==> config.mk <==
export PLATFORM = asap7
export DESIGN_NAME = fifo_stream_reader_flat
export DESIGN_NICKNAME = d
export VERILOG_FILES = /design/src/rtl/fifo_stream_reader_pkg.sv /design/src/rtl/fifo_stream_reader_if.sv /design/src/rtl/fifo_stream_reader_skid_buf.sv /design/src/rtl/fifo_stream_reader.sv /design/src/flat_wrapper.sv
export SDC_FILE = /design/constraint.sdc
export NUM_CORES = 1
export LEC_CHECK = 0
export ABC_AREA = 1
export BUFFER_PORTS_ARGS = -buffer_cell BUFx2_ASAP7_75t_R
export CORE_MARGIN = 1.5
export CORE_UTILIZATION = 55
export CORNER = WC
export CTS_CLUSTER_SIZE = 25
export DETAILED_ROUTE_END_ITERATION = 12
export MAX_ROUTING_LAYER = M5
export PLACE_DENSITY = 0.84
export SLEW_MARGIN = 5
export SYNTH_ARGS = -nofsm -noshare
export SYNTH_HDL_FRONTEND = slang
export SYNTH_SLANG_ARGS = --single-unit
==> constraint.sdc <==
# times in ps, capacitances in fF
create_clock -name clk -period 1300 [get_ports clk]
set_input_delay 130 -clock clk [delete_from_list [all_inputs] [get_ports clk]]
set_output_delay 130 -clock clk [all_outputs]
set_load 1 [all_outputs]
==> src/rtl/fifo_stream_reader_pkg.sv <==
// Shared types and helpers for the fifo read-side stream master.
package fifo_rd_pkg;

  // Number of words the skid buffer can hold.
  localparam int SKID_DEPTH = 2;

  // Skid occupancy, 0..SKID_DEPTH.
  typedef logic [1:0] occ_t;

  // A new pop may be issued only if every word already held or still in
  // flight from the fifo, less the one leaving this cycle, leaves a free slot.
  // That guarantees a returning word always has somewhere to land.
  function automatic logic credit_ok(input occ_t occ, input logic inflight,
                                     input logic xfer);
    logic [2:0] committed;
    committed = 3'(occ) + 3'(inflight) - 3'(xfer);
    return committed < 3'(SKID_DEPTH);
  endfunction

endpackage

==> src/rtl/fifo_stream_reader_if.sv <==
// Valid/ready stream carrying fifo words toward the downstream consumer.
interface fifo_stream_reader_if #(
  parameter int WIDTH = 8
);

  logic             valid;
  logic             ready;
  logic [WIDTH-1:0] data;

  // Producer side: drives the word and its valid, samples ready.
  modport master (
    output valid,
    output data,
    input  ready
  );

  // Consumer side: samples the word, drives ready.
  modport slave (
    input  valid,
    input  data,
    output ready
  );

endinterface

==> src/rtl/fifo_stream_reader_skid_buf.sv <==
// Two-entry shift buffer. entry0 is always the head of the stream; a pop
// shifts entry1 down, and a push lands in the first slot that is free after
// that shift. A flush empties the buffer and refuses the word pushed that
// cycle.
module fifo_skid_buf
  import fifo_rd_pkg::*;
#(
  parameter int WIDTH = 8
) (
  input  logic             clk,
  input  logic             rst_n,
  input  logic             push_i,
  input  logic [WIDTH-1:0] push_data_i,
  input  logic             pop_i,
  input  logic             flush_i,
  output logic             head_valid_o,
  output logic [WIDTH-1:0] head_data_o,
  output occ_t             occ_o
);

  logic [WIDTH-1:0] entry0_q, entry0_d;
  logic [WIDTH-1:0] entry1_q, entry1_d;
  occ_t             occ_q, occ_d;
  occ_t             occ_after_pop;
  logic             push_ok;

  // A flush discards everything, including the word arriving this cycle.
  assign push_ok = push_i && !flush_i;

  // Next entry contents: shift on pop first, then place the incoming word.
  always_comb begin
    // NOTE: every signal assigned here gets a default first, so no path
    // through the block leaves one unassigned and no latch is inferred.
    entry0_d      = entry0_q;
    entry1_d      = entry1_q;
    occ_after_pop = occ_q - occ_t'(pop_i);

    if (pop_i) begin
      entry0_d = entry1_q;
    end

    if (push_ok) begin
      if (occ_after_pop == '0) begin
        entry0_d = push_data_i;
      end else begin
        entry1_d = push_data_i;
      end
    end

    occ_d = occ_after_pop + occ_t'(push_ok);
    if (flush_i) begin
      occ_d = '0;
    end
  end

  // Entry and occupancy registers.
  always_ff @(posedge clk or negedge rst_n) begin
    if (!rst_n) begin
      // NOTE: the two entries are ordinary flops rather than a RAM array,
      // so they are reset; that gives the stream a defined data value of 0
      // coming out of reset.
      entry0_q <= '0;
      entry1_q <= '0;
      occ_q    <= '0;
    end else begin
      // NOTE: non-blocking assignments, so every flop here samples the
      // values from before the edge regardless of statement order.
      entry0_q <= entry0_d;
      entry1_q <= entry1_d;
      occ_q    <= occ_d;
    end
  end

  assign head_valid_o = (occ_q != '0);
  assign head_data_o  = entry0_q;
  assign occ_o        = occ_q;

endmodule

==> src/rtl/fifo_stream_reader.sv <==
// Read-side master for a synchronous fifo. It issues pops only when the skid
// buffer is guaranteed room for the returning word. The word is captured one
// cycle after the pop and presented as a valid/ready stream that sustains one
// word per clock. Transfers and flushed words are counted.
module fifo_stream_reader
  import fifo_rd_pkg::*;
#(
  parameter int WIDTH = 8,
  parameter int CNT_W = 16
) (
  input  logic                 clk,
  input  logic                 rst_n,
  // fifo read port
  output logic                 fifo_rd_en,
  input  logic [WIDTH-1:0]     fifo_dout,
  input  logic                 fifo_empty,
  // control
  input  logic                 flush,
  // downstream stream
  fifo_stream_reader_if.master m_if,
  // statistics and status
  output logic [CNT_W-1:0]     pop_count,
  output logic [CNT_W-1:0]     drop_count,
  output logic                 busy
);

  logic             inflight_q, inflight_d;
  logic [CNT_W-1:0] pop_count_q, pop_count_d;
  logic [CNT_W-1:0] drop_count_q, drop_count_d;

  occ_t             occ;
  logic             head_valid;
  logic [WIDTH-1:0] head_data;
  logic             xfer;

  // A word leaves the buffer whenever the consumer accepts the head.
  assign xfer = head_valid && m_if.ready;

  // Pop only when the fifo has data, no flush is discarding the pipeline,
  // and the buffer will have room for the word when it returns.
  assign fifo_rd_en = !fifo_empty && !flush && credit_ok(occ, inflight_q, xfer);

  // fifo_dout is only meaningful the cycle after a pop, which is exactly
  // when inflight_q is set, so inflight_q doubles as the push strobe.
  fifo_skid_buf #(
    .WIDTH (WIDTH)
  ) u_skid (
    .clk          (clk),
    .rst_n        (rst_n),
    .push_i       (inflight_q),
    .push_data_i  (fifo_dout),
    .pop_i        (xfer),
    .flush_i      (flush),
    .head_valid_o (head_valid),
    .head_data_o  (head_data),
    .occ_o        (occ)
  );

  // In-flight tracking and statistics next-state. A transfer in the flush
  // cycle is delivered, so it is counted as a pop and excluded from the drop.
  always_comb begin
    inflight_d   = fifo_rd_en;
    pop_count_d  = pop_count_q + CNT_W'(xfer);
    drop_count_d = drop_count_q;
    if (flush) begin
      drop_count_d = drop_count_q + CNT_W'(occ) - CNT_W'(xfer) + CNT_W'(inflight_q);
    end
  end

  // In-flight flag and counter registers; counters wrap naturally.
  always_ff @(posedge clk or negedge rst_n) begin
    if (!rst_n) begin
      inflight_q   <= 1'b0;
      pop_count_q  <= '0;
      drop_count_q <= '0;
    end else begin
      inflight_q   <= inflight_d;
      pop_count_q  <= pop_count_d;
      drop_count_q <= drop_count_d;
    end
  end

  assign m_if.valid = head_valid;
  assign m_if.data  = head_data;
  assign pop_count  = pop_count_q;
  assign drop_count = drop_count_q;
  assign busy       = head_valid || inflight_q;

endmodule

==> src/flat_wrapper.sv <==
// flat-port wrapper written by rule: the top's interface ports become plain ports
module fifo_stream_reader_flat import fifo_rd_pkg::*;
#(
  parameter int WIDTH = 8,
  parameter int CNT_W = 16
)
  (clk, rst_n, fifo_rd_en, fifo_dout, fifo_empty, flush, pop_count, drop_count, busy, m_if_valid, m_if_data, m_if_ready);
  fifo_stream_reader_if #(.WIDTH(WIDTH)) m_if_i ();
  input  logic clk;
  input  logic rst_n;
  output logic fifo_rd_en;
  input  logic [WIDTH-1:0] fifo_dout;
  input  logic fifo_empty;
  input  logic flush;
  output logic [CNT_W-1:0] pop_count;
  output logic [CNT_W-1:0] drop_count;
  output logic busy;
  output wire logic [$bits(m_if_i.valid)-1:0] m_if_valid;
  output wire logic [$bits(m_if_i.data)-1:0] m_if_data;
  input wire logic [$bits(m_if_i.ready)-1:0] m_if_ready;
  assign m_if_valid = m_if_i.valid;
  assign m_if_data = m_if_i.data;
  assign m_if_i.ready = m_if_ready;
  fifo_stream_reader #(.WIDTH(WIDTH), .CNT_W(CNT_W)) u_core (.clk(clk), .rst_n(rst_n), .fifo_rd_en(fifo_rd_en), .fifo_dout(fifo_dout), .fifo_empty(fifo_empty), .flush(flush), .m_if(m_if_i), .pop_count(pop_count), .drop_count(drop_count), .busy(busy));
endmodule
==> asap7_excerpts/config.mk <==
# Some lines of asap7/config.mk
# A value set with ?= is a default, which the design's own settings replace.
export DONT_USE_CELLS          = *x1p*_ASAP7* *xp*_ASAP7*
export DONT_USE_CELLS          += SDF* ICG*
export PLACE_DENSITY ?= 0.60
export MIN_ROUTING_LAYER       ?= M2
export MIN_CLK_ROUTING_LAYER   ?= M4
export MAX_ROUTING_LAYER       ?= M7
==> asap7_excerpts/tech.lef <==
# Some lines of asap7/lef/asap7_tech_1x_201209.lef
LAYER M2
  TYPE ROUTING ;
  DIRECTION HORIZONTAL ;
  WIDTH 0.018 ;
  PITCH 0.045 0.036 ;
END M2
LAYER M3
  TYPE ROUTING ;
  DIRECTION VERTICAL ;
  PITCH 0.036 ;
  WIDTH 0.018 ;
END M3
LAYER M4
  TYPE ROUTING ;
  DIRECTION HORIZONTAL ;
  PITCH 0.048 ;
  WIDTH 0.024 ;
END M4
LAYER M5
  TYPE ROUTING ;
  DIRECTION VERTICAL ;
  PITCH 0.048 ;
  WIDTH 0.024 ;
END M5
LAYER M6
  TYPE ROUTING ;
  DIRECTION HORIZONTAL ;
  PITCH 0.064 ;
  WIDTH 0.032 ;
END M6
LAYER M7
  TYPE ROUTING ;
  DIRECTION VERTICAL ;
  PITCH 0.064 ;
  WIDTH 0.032 ;
  TYPE ROUTING ;
  DIRECTION VERTICAL ;
END M7
# Some lines of asap7/lef/asap7sc7p5t_28_R_1x_220121a.lef
SITE asap7sc7p5t
  CLASS CORE ;
  SIZE 0.054 BY 0.270 ;
END asap7sc7p5t
==> asap7_excerpts/setRC.tcl <==
# Some lines of asap7/setRC.tcl
# kohm/um and fF/um, for estimates until the routed wires are extracted.
set_layer_rc -layer M2 -resistance 4.62311E-02 -capacitance 1.84542E-01
set_layer_rc -layer M3 -resistance 3.63251E-02 -capacitance 1.53955E-01
set_layer_rc -layer M4 -resistance 2.03083E-02 -capacitance 1.89434E-01
set_layer_rc -layer M5 -resistance 1.93005E-02 -capacitance 1.71593E-01
set_layer_rc -layer M6 -resistance 1.18619E-02 -capacitance 1.76146E-01
set_layer_rc -layer M7 -resistance 1.25311E-02 -capacitance 1.47030E-01
set_wire_rc -signal -resistance 3.23151E-02 -capacitance 1.73323E-01
set_wire_rc -clock -resistance 5.13971E-02 -capacitance 1.44549E-01
==> asap7_excerpts/cells.lib <==
/* Parts of the Liberty data used for synthesis and timing (excerpt, values as in the source).
   Cells: for some kinds of gate, the type with the most instances after synthesis of run 1. Some
   cells of the worst setup path after synthesis of run 1 are included. Some of that path's arcs
   have their delay table, with only the index points near the path's slews and loads. Of an arc's
   conditions, only those that set its delay on the path are kept. All files have the units and
   conditions of the first. Everything else is left out. */
/* asap7/lib/NLDM/asap7sc7p5t_AO_RVT_SS_nldm_211120.lib.gz */
library (asap7sc7p5t_AO_RVT_SS_nldm_211120) {
  delay_model : table_lookup;
  capacitive_load_unit (1,ff);
  leakage_power_unit : "1pW";
  time_unit : "1ps";
  voltage_unit : "1V";
  input_threshold_pct_fall : 50;
  input_threshold_pct_rise : 50;
  nom_temperature : 100;
  nom_voltage : 0.63;
  output_threshold_pct_fall : 50;
  output_threshold_pct_rise : 50;
  slew_lower_threshold_pct_fall : 10;
  slew_lower_threshold_pct_rise : 10;
  slew_upper_threshold_pct_fall : 90;
  slew_upper_threshold_pct_rise : 90;
  operating_conditions (PVT_0P63V_100C) {
    process : 1;
    temperature : 100;
    voltage : 0.63;
  }
  lu_table_template (delay_template_7x7_x1) {
    variable_1 : input_net_transition;
    variable_2 : total_output_net_capacitance;
  }
  cell (AO21x1_ASAP7_75t_R) {
    area : 0.08748;
    pin (Y) {
      direction : output;
      function : "(A1 * A2) + (B)";
      max_capacitance : 46.08;
      timing () {
        related_pin : "A1";
        timing_sense : positive_unate;
        timing_type : combinational;
        cell_fall (delay_template_7x7_x1) {
          index_1 ("10, 20, 40");
          index_2 ("0.72, 1.44, 2.88");
          values ( \
            "31.0481, 35.7188, 43.6294", \
            "33.9511, 38.566, 46.5066", \
            "39.9389, 44.5827, 52.5318" \
          );
        }
      }
    }
    pin (A1) {
      direction : input;
      capacitance : 0.514506;
    }
    pin (A2) {
      direction : input;
      capacitance : 0.528252;
    }
    pin (B) {
      direction : input;
      capacitance : 0.529141;
    }
  }
}
/* asap7/lib/NLDM/asap7sc7p5t_INVBUF_RVT_SS_nldm_220122.lib.gz */
library (asap7sc7p5t_INVBUF_RVT_SS_nldm_211120) {
  lu_table_template (delay_template_7x7_x1) {
    variable_1 : input_net_transition;
    variable_2 : total_output_net_capacitance;
  }
  cell (INVx1_ASAP7_75t_R) {
    area : 0.04374;
    leakage_power () {
      value : 707.158;
    }
    pin (Y) {
      direction : output;
      function : "!A";
      max_capacitance : 46.08;
      timing () {
        related_pin : "A";
        timing_sense : negative_unate;
        timing_type : combinational;
        cell_rise (delay_template_7x7_x1) {
          index_1 ("5, 10");
          index_2 ("1.44, 2.88");
          values ( \
            "14.6233, 23.8787", \
            "16.4251, 25.6911" \
          );
        }
      }
    }
    pin (A) {
      direction : input;
      capacitance : 0.578766;
    }
  }
}
/* asap7/lib/NLDM/asap7sc7p5t_OA_RVT_SS_nldm_211120.lib.gz */
library (asap7sc7p5t_OA_RVT_SS_nldm_211120) {
  lu_table_template (delay_template_7x7_x1) {
    variable_1 : input_net_transition;
    variable_2 : total_output_net_capacitance;
  }
  cell (OAI21x1_ASAP7_75t_R) {
    area : 0.11664;
    pin (Y) {
      direction : output;
      function : "(!A1 * !A2) + (!B)";
      max_capacitance : 46.08;
      timing () {
        related_pin : "B";
        timing_sense : negative_unate;
        timing_type : combinational;
        when : "(!A1 * A2)";
        cell_fall (delay_template_7x7_x1) {
          index_1 ("20, 40, 80");
          index_2 ("0.72, 1.44, 2.88");
          values ( \
            "16.2831, 19.6217, 26.0018", \
            "21.2404, 25.5968, 32.918", \
            "27.8851, 33.9448, 43.7124" \
          );
        }
      }
    }
    pin (A1) {
      direction : input;
      capacitance : 1.02824;
    }
    pin (A2) {
      direction : input;
      capacitance : 0.874367;
    }
    pin (B) {
      direction : input;
      capacitance : 1.16756;
    }
  }
}
/* asap7/lib/NLDM/asap7sc7p5t_SEQ_RVT_SS_nldm_220123.lib */
library (asap7sc7p5t_SEQ_RVT_SS_nldm_220123) {
  cell (DFFASRHQNx1_ASAP7_75t_R) {
    area : 0.37908;
    leakage_power () {
      value : 4004.39;
    }
    pin (QN) {
      direction : output;
      function : "IQN";
      max_capacitance : 46.08;
    }
    pin (CLK) {
      direction : input;
      capacitance : 0.433982;
    }
    pin (D) {
      direction : input;
      capacitance : 0.527811;
    }
    pin (RESETN) {
      direction : input;
      capacitance : 0.704025;
    }
    pin (SETN) {
      direction : input;
      capacitance : 1.02641;
    }
    ff (IQN,IQNN) {
      clear : "!SETN";
      clocked_on : "CLK";
      next_state : "!D";
      preset : "!RESETN";
    }
  }
}
/* asap7/lib/NLDM/asap7sc7p5t_SIMPLE_RVT_SS_nldm_211120.lib.gz */
library (asap7sc7p5t_SIMPLE_RVT_SS_nldm_211120) {
  lu_table_template (delay_template_7x7_x1) {
    variable_1 : input_net_transition;
    variable_2 : total_output_net_capacitance;
  }
  cell (FAx1_ASAP7_75t_R) {
    area : 0.20412;
    pin (CON) {
      direction : output;
      function : "(!A * !B) + (!A * !CI) + (!B * !CI)";
      max_capacitance : 46.08;
      timing () {
        related_pin : "CI";
        timing_sense : negative_unate;
        timing_type : combinational;
        when : "(A * !B)";
        cell_fall (delay_template_7x7_x1) {
          index_1 ("10, 20");
          index_2 ("2.88, 5.76");
          values ( \
            "41.0496, 66.4891", \
            "44.2687, 69.6948" \
          );
        }
      }
    }
    pin (SN) {
      direction : output;
      function : "(A * B * !CI) + (A * !B * CI) + (!A * B * CI) + (!A * !B * !CI)";
      max_capacitance : 46.08;
    }
    pin (A) {
      direction : input;
      capacitance : 1.68142;
    }
    pin (B) {
      direction : input;
      capacitance : 1.83977;
    }
    pin (CI) {
      direction : input;
      capacitance : 1.3961;
    }
  }
  cell (NOR2x2_ASAP7_75t_R) {
    area : 0.1458;
    pin (Y) {
      direction : output;
      function : "(!A * !B)";
      max_capacitance : 92.16;
      timing () {
        related_pin : "A";
        timing_sense : negative_unate;
        timing_type : combinational;
        cell_fall (delay_template_7x7_x1) {
          index_1 ("80, 160, 320");
          index_2 ("2.88, 5.76");
          values ( \
            "38.6908, 49.063", \
            "53.5705, 68.2918", \
            "75.2719, 95.1089" \
          );
        }
      }
    }
    pin (A) {
      direction : input;
      capacitance : 1.81013;
    }
    pin (B) {
      direction : input;
      capacitance : 1.92722;
    }
  }
  cell (XOR2x2_ASAP7_75t_R) {
    area : 0.16038;
    leakage_power () {
      value : 3291.53;
    }
    pin (Y) {
      direction : output;
      function : "(A * !B) + (!A * B)";
      max_capacitance : 92.16;
      timing () {
        related_pin : "A";
        timing_sense : negative_unate;
        timing_type : combinational;
        when : "B";
        cell_rise (delay_template_7x7_x1) {
          index_1 ("5, 10, 20, 40");
          index_2 ("1.44, 2.88");
          values ( \
            "47.5605, 53.5612", \
            "49.1874, 55.1275", \
            "52.5122, 58.5064", \
            "58.6494, 64.6361" \
          );
        }
      }
    }
    pin (A) {
      direction : input;
      capacitance : 0.847255;
    }
    pin (B) {
      direction : input;
      capacitance : 0.901156;
    }
  }
}
# Use of the excerpt's cells after synthesis of run 1
# synth_cell_usage
cell	count	total_area_um2
INVx1	69	3.018
DFFASRHQNx1	51	19.333
XOR2x2	39	6.255
AO21x1	31	2.712
OAI21x1	18	2.100
NOR2x2	4	0.583
FAx1	2	0.408
types not in the excerpt (23)	150	14.842
all cells	364	49.251

# Worst setup path after synthesis of run 1, arc by arc
# No wires, ideal clock.
# synth_path_start
path_kind	input to register
port_arrival_ps	130.0
# synth_arcs
cell	pins	edge_in_out	input_slew_ps	output_load_fF	arc_delay_ps	out_arrival_ps
INVx1	A -> Y	fall -> rise	0.0	2.12	17.2	147.2
AOI21x1	B -> Y	rise -> fall	33.7	2.56	26.4	173.6
BUFx2	A -> Y	fall -> fall	43.5	5.69	53.3	226.9
XOR2x2	A -> Y	fall -> rise	35.5	1.39	57.1	284.0
FAx1	CI -> CON	rise -> fall	19.8	2.99	45.2	329.2
FAx1	CI -> CON	fall -> rise	84.5	2.21	71.2	400.4
NOR2x2	A -> Y	rise -> fall	104.2	2.93	43.4	443.8
NAND2x2	B -> Y	fall -> rise	43.5	2.04	26.7	470.5
OAI21x1	B -> Y	rise -> fall	30.0	1.88	24.7	495.2
AO21x1	A1 -> Y	fall -> fall	29.1	0.85	37.5	532.7
XOR2x2	A -> Y	fall -> rise	16.7	0.51	47.6	580.2
AO21x2	A1 -> Y	rise -> rise	13.8	0.53	27.9	608.1
# synth_path_end
arrival_time_ps	608.1
required_ps	1265.9
setup_slack_ps	657.7

==> results of run 1 <==
==> final cells by class <==
cell class / instances / area share
timing repair buffer: 56 / 0.07150
multi-input combinational: 227 / 0.4461
clock inverter: 2 / 0.003064
tie: 51 / 0.03907
clock buffer: 6 / 0.009959
tap: 68 / 0.03473
sequential: 51 / 0.3386
inverter: 72 / 0.05695
==> routing by layer <==
layer	vias to the layer above	routed length, microns	track usage
M1	1281	-	-
M2	1786	307	0.1512
M3	213	446	0.1559
M4	36	84	0.01876
M5	0	41	0.02118
M6	0	0	-
M7	-	0	-
==> Yosys cell counts (5+ instances only) <==
library cell	n	area [sq um]
OAI21x1	18	2.100
AO21x1	31	2.712
NAND2x1	18	1.575
AND2x2	19	1.662
NOR2x1	27	2.362
AO221x1	8	1.166
INVx1	69	3.018
AND3x1	25	2.187
BUFx2	11	0.8019
AOI21x1	11	1.283
XOR2x2	39	6.255
XNOR2x2	5	0.8019
DFFASRHQNx1	51	19.33
==> worst max path at each step <==
stage                      startpoint                   end  slack (ps)  cells after the start
2_1_floorplan              m_if_ready  u_core.drop_count[8]         658                     12
3_3_place_gp               m_if_ready  u_core.drop_count[8]         613                     12
3_5_place_dp               m_if_ready  u_core.drop_count[8]         596                     12
4_1_cts        u_core.u_skid.occ_o[1]  u_core.drop_count[8]         588                     10
5_1_grt        u_core.u_skid.occ_o[1]  u_core.drop_count[8]         564                     10
6_report       u_core.u_skid.occ_o[1]  u_core.drop_count[8]         591                     10
==> critical path: stages (launching register included) <==
cell and delay [ps]:
DFFASRHQNx1 165, AOI21x1 99, XOR2x2 76, FAx1 49, FAx1 77, NOR2x2 45, NAND2x2 29, OAI21x1 27
AO21x1 40, XOR2x2 49, AO21x2 28
==> power groups by stage <==
| stage | clock network [mW] | registers, mW | logic (mW) |
|---|---|---|---|
| after floorplan | 0 | 0.0573 | 0.126 |
| final | 0.0185 | 0.0605 | 0.144 |
| after CTS | 0.0187 | 0.0606 | 0.145 |
| after global placement | 0 | 0.0613 | 0.142 |
| after detailed placement | 0 | 0.0615 | 0.145 |
| after global routing | 0.0198 | 0.0616 | 0.152 |
==> flip-flops by register name, indices dropped and copies added (netlist names) <==
name / cells
u_core.u_skid.occ_o: 2
u_core.u_skid.entry1_q: 8
u_core.drop_count: 16
u_core.u_skid.head_data_o: 8
u_core.inflight_q: 1
u_core.pop_count: 16
==> per-stage QoR <==
stage                 util  cells
floorplan                -    414
global placement    0.6496    525
detailed placement  0.6496    525
CTS                 0.6582    533
global route        0.6582    533
finish              0.6582    533
==> cells by family after synthesis <==
family / Yosys count / synth area share
adder cells (fa/ha/maj): 2 / 0.008289
XOR/XNOR: 44 / 0.1433
buffers and inverters: 85 / 0.08940
other: 1 / 0.0008881
AND/OR/NAND/NOR: 106 / 0.2019
AO/OA/AOI/OAI: 75 / 0.1637
flip-flops: 51 / 0.3925
==> results.md, run 1 <==
- P_sw: approximately 0.094 mW
- Worst hold endpoint: u_core.inflight_q
- Reg2reg start: u_core.u_skid.occ_o[1]
- Clock-pin transition on the worst setup and hold timing paths: 73 ps
- Area of placed instances: about 56 sq um
- Seq/Total Area, Yosys: 0.3925
- Yosys reg bits: between 50 and 60
- Mapped cell area: 49.25 sq um
- Clock Path Buffers: 2
- Full die area: between 150 and 200 sq um
- Worst min-delay path class: primary input to flop
- Largest net degree at the start of global routing: 28
- Async set-reset flop share out of synthesis: 1.000
- Final Critical Period: about 710 ps
- Global-route wire length before repair: roughly 1400 microns
- Logic pwr share: 0.646
- Leakage: 535.4 nW
- Worst ir drop on vdd: roughly 1.4 mV
- Core area: about 87 sq um
- YS warnings: 1
- Setup TNS: 0 ps
- Hold path cells: 3
- Die X: approximately 12 microns
- Layout fillers: between 400 and 500
- Share of layout cells above drive strength 1: 0.3075
- Worst Path Arrival: about 770 ps
- Slew margin rel.: 0.3012
- Reg2Reg Depth: 10
- Run status: completed
- Clock Skews: 10.85 ps
- Slew Limit Fails: 0
- N_diodes: 0
- Fmax: around 1400 MHz
- Drt total wl: between 800 and 900 microns
- Sw Ratio: 0.4208
- DRT antenna net count: 0
- CTS tree: built
- Final instance area: roughly 57 sq um
- Max FO, Critical Path: 12
- Worst r2r dst: u_core.drop_count[8]
- H-tree depth: 2
- Post_cts resized: 0
- Starting density of the core: 0.5677
- Req. time, crit path: roughly 1400 ps
- Register area: roughly 19 sq um
- Power Density: between 3000 and 4000 nW/um^2
- Via count: 3,316
- Sequential share of power: 0.271
- Most frequent cells in the layout: 69 x INVx1, 61 x BUFx2, 51 x DFFASRHQNx1, 51 x TIEHIx1, 39 x XOR2x2
- CTS buffer count: 5
- Pwr Total: between 0.2 and 0.25 mW
- Root buf cell: BUFx2
- Synth-to-Final Area Change: 15.93%
- GR Util All Layers: 0.09331
- Yosys cell types: 30
- Vias per cell: ~6.2
- # rows: 34
- Post-CTS Setup Bufs: 0
- Final net count: 479
- Final Hold Vio Count: 0
- R2R setup slack: between 500 and 600 ps
- DRC Markers: 0
- Post-CTS Hold Fix Bufs: 0
- Post-synthesis cell count: between 300 and 400
- RSZ-0062 raised after global routing: false
- Worst slack at placement: just under 600 ps
- Max-Cap Viols: 0
- WL/cell: approximately 1.6 microns
- Clock Power Share: 0.083
- Final hold slack: slightly below 60 ps
- Port bufs: 55
- P_int: roughly 0.13 mW
- Initial drt markers: between 70 and 80
- HPWL Detailed: 700.1 microns
- CTS sink cnt: 51
- Ys flop type: DFFASRHQNx1
- Worst hold path startpoint: fifo_empty
- Mean post-synth cell area: between 0.1 and 0.15 sq um
- Crit path capture type: flop
- Area of the multi-input gates: between 20 and 30 sq um
- Num ports: 56
- Commonest non-fill, non-tap cell in the layout: INVx1
- Final setup vio count: 0
- Die height: roughly 12 microns
- Startpoint types: flop
- Number of global-route vias before repair: roughly 3,200
- Placer Congestion: ~0.55
- Clock latency on the worst-skew pair: just under 90 ps
- Period Utilization, post-route: 0.5457
- Slew @ Worst Pin: between 200 and 250 ps
- GRT Residual Overflow: 0
- Setup CP Type: flop to flop
- Drt pass-1 iters: 5
- Final setup slack of the worst path: slightly below 600 ps
No activity file was read; power rests on OpenSTA's default activity.
==> run 2, diff against run 1 <==
--- a/config.mk
+++ b/config.mk
@@ -8,12 +8,12 @@
 export ABC_AREA = 1
 export BUFFER_PORTS_ARGS = -buffer_cell BUFx2_ASAP7_75t_R
 export CORE_MARGIN = 1.5
-export CORE_UTILIZATION = 55
+export CORE_UTILIZATION = 52
 export CORNER = WC
 export CTS_CLUSTER_SIZE = 25
 export DETAILED_ROUTE_END_ITERATION = 12
 export MAX_ROUTING_LAYER = M5
-export PLACE_DENSITY = 0.84
+export PLACE_DENSITY = 0.83
 export SLEW_MARGIN = 5
 export SYNTH_ARGS = -nofsm -noshare
 export SYNTH_HDL_FRONTEND = slang
==> constraint.sdc (replaced) <==
# times in ps, capacitances in fF
create_clock -name clk -period 590 [get_ports clk]
set_input_delay 59 -clock clk [delete_from_list [all_inputs] [get_ports clk]]
set_output_delay 59 -clock clk [all_outputs]
set_load 1 [all_outputs]
==> run 2 against run 1 <==
Global-route usage shrank 0.36 points. Maximum frequency grew 30%. Sequential share of layout area shrank 0.59 points. Clock skew shrank 0.35 ps. Clock power grew 83%. Worst setup slack lost 550 ps. Flip-flop and latch count is the same. Combinational power grew 120%. Non-clock buffer count grew 16.
==> results.md, run 2 (same netlist as run 1, synthesis figures left out) <==
- Share of layout cells above drive strength 1: 0.3292
- Initial drt markers: 56
- Final hold slack: approximately 6.5 ps
- Num ports: 56
- RSZ-0062 raised after global routing: false
- DRC Markers: 0
- Clock latency on the worst-skew pair: 88 ps
- GRT Residual Overflow: 0
- Vias per cell: roughly 6
- Leakage: around 550 nW
- Final Hold Vio Count: 0
- Fmax: about 1800 MHz
- Worst hold path startpoint: flush
- Period Utilization, post-route: 0.9282
- Power Density: around 8400 nW/um^2
- N_diodes: 0
- CTS buffer count: 5
- Clock Skews: 10.50 ps
- R2R setup slack: about 42 ps
- Starting density of the core: 0.5362
- Via count: roughly 3,400
- Slew margin rel.: 0.3754
- Worst ir drop on vdd: 2.553 mV
- Post-CTS Setup Bufs: 0
- Commonest non-fill, non-tap cell in the layout: BUFx2
- Worst setup path startpoint: u_core.u_skid.occ_o[1]
- Drt total wl: ~900 microns
- Clock Path Buffers: 2
- Max FO, Critical Path: 6
- Post_cts resized: 0
- Die X: 12.73 microns
- Final Critical Period: around 550 ps
- # rows: 35
- Area of placed instances: 56.85 sq um
- Final net count: 495
- Worst min-delay path class: primary input to flop
- Crit path capture type: flop
- Worst Path Arrival: just over 600 ps
- Reg2reg start: u_core.u_skid.occ_o[1]
- Number of global-route vias before repair: 3,225
- Full die area: approximately 160 sq um
- Placer Congestion: 0.5778
- Clock-pin transition on the worst setup and hold timing paths: between 70 and 80 ps
- Die height: between 10 and 15 microns
- Req. time, crit path: around 650 ps
- CTS sink cnt: between 50 and 60
- Port bufs: 55
- H-tree depth: 2
- Layout fillers: between 400 and 500
- Global-route wire length before repair: 1499 microns
- GR Util All Layers: 0.08968
- Startpoint types: flop
- Core area: between 90 and 100 sq um
- Largest net degree at the start of global routing: 30
- Max-Cap Viols: 0
- Area of the multi-input gates: roughly 25 sq um
- Pwr Total: ~0.5 mW
- CTS tree: built
- Most frequent cells in the layout: 77 x BUFx2, 69 x INVx1, 51 x DFFASRHQNx1, 51 x TIEHIx1, 39 x XOR2x2
- Root buf cell: BUFx2
- Run status: completed
- Slew Limit Fails: 0
- Final instance area: approximately 58 sq um
- WL/cell: ~1.6 microns
- HPWL Detailed: roughly 720 microns
- Setup CP Type: flop to flop
- Drt pass-1 iters: 3
- DRT antenna net count: 0
- Slew @ Worst Pin: 199.9 ps
- Register area: 19.33 sq um
- Final setup vio count: 0
- Synth-to-Final Area Change: 17.97%
[run 2: timing repair]
item / CTS / global route
endpoints found under the setup margin: 0 / 0
endpoints found under the hold margin: 28 / 0
hold buffers: 10 / 0
[run 2: where the power goes]
part	internal (mW)	switching (mW)
logic	0.168	0.151
clock network	0.00827	0.0256
registers	0.103	0.0294
[run 2: area by class of cell]
| class | count | share of cell area |
|---|---|---|
| multi-input cells | 227 | 0.4384 |
| flip-flops and latches | 51 | 0.3327 |
| repair buffers | 72 | 0.09034 |
| inverters | 72 | 0.05596 |
| tie cells | 51 | 0.03839 |
| well taps | 70 | 0.03513 |
| clock buffers | 5 | 0.006274 |
| clock inverters | 2 | 0.002760 |
[run 2: stage by stage]
step | setup WS (ps) | std cells | TNS, ps | util
floorplan | -21.84 | 414 | -67.81 | -
global placement | 45.90 | 533 | 0 | 0.6189
detailed placement | 38.70 | 533 | 0 | 0.6189
CTS | 41.41 | 550 | 0 | 0.6325
global route | 25.99 | 550 | 0 | 0.6325
finish | 42.36 | 550 | 0 | 0.6325
[run 2: final timing paths]
path,end,cells past startpoint
worst max-delay path,u_core.drop_count[8],9
worst min-delay path,u_core.u_skid.occ_o[1],3
worst max register to register,u_core.drop_count[8],9
worst min register to register,u_core.u_skid.entry1_q[0],2
max in group asynchronous,u_core.pop_count[3],3
min in group asynchronous,u_core.u_skid.entry1_q[5],2
[run 2: worst max-delay path, cell delays in order (launching register included)]
cell and delay [ps]:
DFFASRHQNx1 106, BUFx2 62, XNOR2x2 81, FAx1 60
NOR2x2 40, NAND2x2 27, OAI21x1 27, AO21x1 39
XOR2x2 48, AO21x2 29
[run 2: metal layers]
metal  up-vias  routed length (microns)  share of wire  GRT usage
M4          21                       79          0.088    0.01653
M5           0                       16          0.018    0.01350
M1        1312                        -              -          -
M6           0                        0              0          -
M7           -                        0              0          -
M2        1846                      362           0.40     0.1604
M3         189                      444           0.49     0.1431
==> run 3, diff against run 2 <==
--- a/config.mk
+++ b/config.mk
@@ -8,12 +8,12 @@
 export ABC_AREA = 1
 export BUFFER_PORTS_ARGS = -buffer_cell BUFx2_ASAP7_75t_R
 export CORE_MARGIN = 1.5
-export CORE_UTILIZATION = 52
+export CORE_UTILIZATION = 50
 export CORNER = WC
 export CTS_CLUSTER_SIZE = 25
 export DETAILED_ROUTE_END_ITERATION = 12
 export MAX_ROUTING_LAYER = M5
-export PLACE_DENSITY = 0.83
+export PLACE_DENSITY = 0.8
 export SLEW_MARGIN = 5
 export SYNTH_ARGS = -nofsm -noshare
 export SYNTH_HDL_FRONTEND = slang
==> run 3 against run 2 <==
Combinational power is essentially flat. Wire length decreased by 0.11%. Utilization is 2.5 points lower. Final area rose by 0.38%. Critical path depth unchanged. Via count is 1.2% higher. Die area rose by 3.0%. Flip-flop and latch count unchanged. Largest cell class unchanged. Power is essentially flat.
==> results.md, run 3 (same netlist as run 1, synthesis figures left out) <==
- # rows: 36
- Final Critical Period: between 500 and 600 ps
- DRT antenna net count: 0
- Share of layout cells above drive strength 1: 0.3320
- Num ports: 56
- DRC Markers: 0
- Worst min-delay path class: primary input to flop
- Fmax: 1849 MHz
- Drt total wl: 901 microns
- Max-Cap Viols: 0
- Startpoint types: flop
- Vias per cell: slightly above 6
- Grt M3 use: 0.1434
- Final net count: 497
- Slew margin rel.: 0.3594
- Most used cell, CP: AO21x1
- CTS sink cnt: slightly above 50
- Setup CP Type: flop to flop
- Clock-pin transition on the worst setup and hold timing paths: between 60 and 70 ps
- Dpl cells: roughly 540
- Starting density of the core: 0.5127
- GRT M4 Usage: 0.01748
- Synth-to-Final Area Change: 18.41%
- Final hold slack: between 15 and 20 ps
- HPWL Detailed: about 720 microns
- Post-CTS Hold Fix Bufs: 10
- Post-CTS Setup Bufs: 0
- Area of the multi-input gates: roughly 25 sq um
- Slew @ Worst Pin: 205.0 ps
- Busiest grt layer: M2
- Max FO, Critical Path: 6
- Pwr Total: between 0.4 and 0.5 mW
- WL/cell: approximately 1.6 microns
- Global-route wire length before repair: ~1500 microns
- Sw Ratio: 0.4246
- Number of global-route vias before repair: 3,216
- Clock latency on the worst-skew pair: ~90 ps
- RSZ-0062 raised after global routing: false
- Largest net degree at the start of global routing: 32
- Root buf cell: BUFx2
- Non-Filler Instances: between 500 and 600
- Worst setup path startpoint: u_core.u_skid.occ_o[1]
- Via count: 3,410
- Logic pwr share: 0.659
- Critical path buffers and inverters: 1
- Reg2reg start: u_core.u_skid.occ_o[1]
- Req. time, crit path: 649 ps
- Max incr delay on CP: approximately 110 ps
- Clock Power Share: 0.069
- Final setup vio count: 0
- Sequential share of power: 0.272
- Die height: about 13 microns
- Period Utilization, post-route: 0.9168
- Die X: between 10 and 15 microns
- Register area: about 19 sq um
- Final setup slack of the worst path: 49.10 ps
- Placer Congestion: 0.5805
- Core area: 96.05 sq um
- Leakage: roughly 550 nW
- GRT Residual Overflow: 0
- CP max-delay cell: DFFASRHQNx1
- Run status: completed
- Initial drt markers: 56
- N_diodes: 0
- P_int: roughly 0.28 mW
- Worst ir drop on vdd: roughly 2.3 mV
- M2 usage: 0.1532
- Clock Skews: 10.56 ps
- Crit path max-delay family: XOR/XNOR gates
- Worst hold path startpoint: flush
- Power Density: roughly 8400 nW/um^2
- Commonest non-fill, non-tap cell in the layout: BUFx2
- CTS tree: built
- Worst slack at placement: 38.11 ps
- Crit path capture type: flop
- H-tree depth: 2
- Layout fillers: 559
- Worst Path Arrival: 600 ps
- Post_cts resized: 0
- Setup TNS: 0 ps
- Drt pass-1 iters: 2
- Slew Limit Fails: 0
- Full die area: ~170 sq um
- GR Util All Layers: 0.08793
- Final Hold Vio Count: 0
- Port bufs: 55
- P_sw: about 0.21 mW
- CP Cell Sequence: BUFx2 > XNOR2x2 > FAx1 > NOR2x2 > NAND2x2 > OAI21x1 > AO21x1 > XOR2x2 > AO21x1
- Clock Path Buffers: 2
- CTS buffer count: 5
- Most frequent cells in the layout: 78 x BUFx2, 69 x INVx1, 51 x DFFASRHQNx1, 51 x TIEHIx1, 39 x XOR2x2
[run 3: changes by cell type in the layout (fill, tap and decap cells not counted)]
cell,previous run,this run
BUFx2,77,78
BUFx3,0,1
[run 3: layout make-up]
class / count / area share
Multi-Input combinational cell: 227 / 0.4368
Sequential cell: 51 / 0.3315
Timing Repair Buffer: 74 / 0.09275
Inverter: 72 / 0.05575
Tie cell: 51 / 0.03825
Tap cell: 72 / 0.03600
Clock buffer: 5 / 0.006250
Clock inverter: 2 / 0.002750
[run 3: worst register-to-register path: cells and delay by family (launching register included)]
family,cells,stage delay (ps)
adder cells (fa/ha/maj),1,62
XOR/XNOR,2,130
AND/OR/NAND/NOR,2,67
flip-flops,1,105
buffers and inverters,1,62
AO/OA/AOI/OAI,3,90
[run 3: per-stage QoR]
stage | utilization | instance area, sq um
4_1_cts | 0.6072 | 58.32
2_1_floorplan | - | 51.42
3_3_place_gp | 0.5941 | 57.07
5_1_grt | 0.6072 | 58.32
3_5_place_dp | 0.5941 | 57.07
6_report | 0.6072 | 58.32
[run 3: power by group through the flow]
| stage | clock network [mW] | logic [mW] | registers [mW] |
|---|---|---|---|
| 5_1_grt | 0.0366 | 0.338 | 0.135 |
| 3_5_place_dp | 0 | 0.321 | 0.135 |
| 2_1_floorplan | 0 | 0.278 | 0.126 |
| 4_1_cts | 0.0343 | 0.323 | 0.133 |
| 6_report | 0.0334 | 0.321 | 0.132 |
| 3_3_place_gp | 0 | 0.317 | 0.134 |
[run 3: metal layers]
layer,wire (microns),part of all wire
M7,0,0
M6,0,0
M5,18,0.020
M4,79,0.088
M3,452,0.50
M2,351,0.39
[run 3: path summary, 6_finish.rpt]
| path | end | slack [ps] | depth (start not counted) |
|---|---|---|---|
| setup / recovery | u_core.drop_count[10] | 49 | 9 |
| hold / removal | u_core.drop_count[0] | 17 | 2 |
| setup reg to reg | u_core.drop_count[10] | 49 | 9 |
| hold reg to reg | u_core.u_skid.entry1_q[6] | 101 | 2 |
| max in group asynchronous | u_core.drop_count[6] | 409 | 3 |
| min in group asynchronous | u_core.u_skid.head_data_o[7] | 18 | 2 |
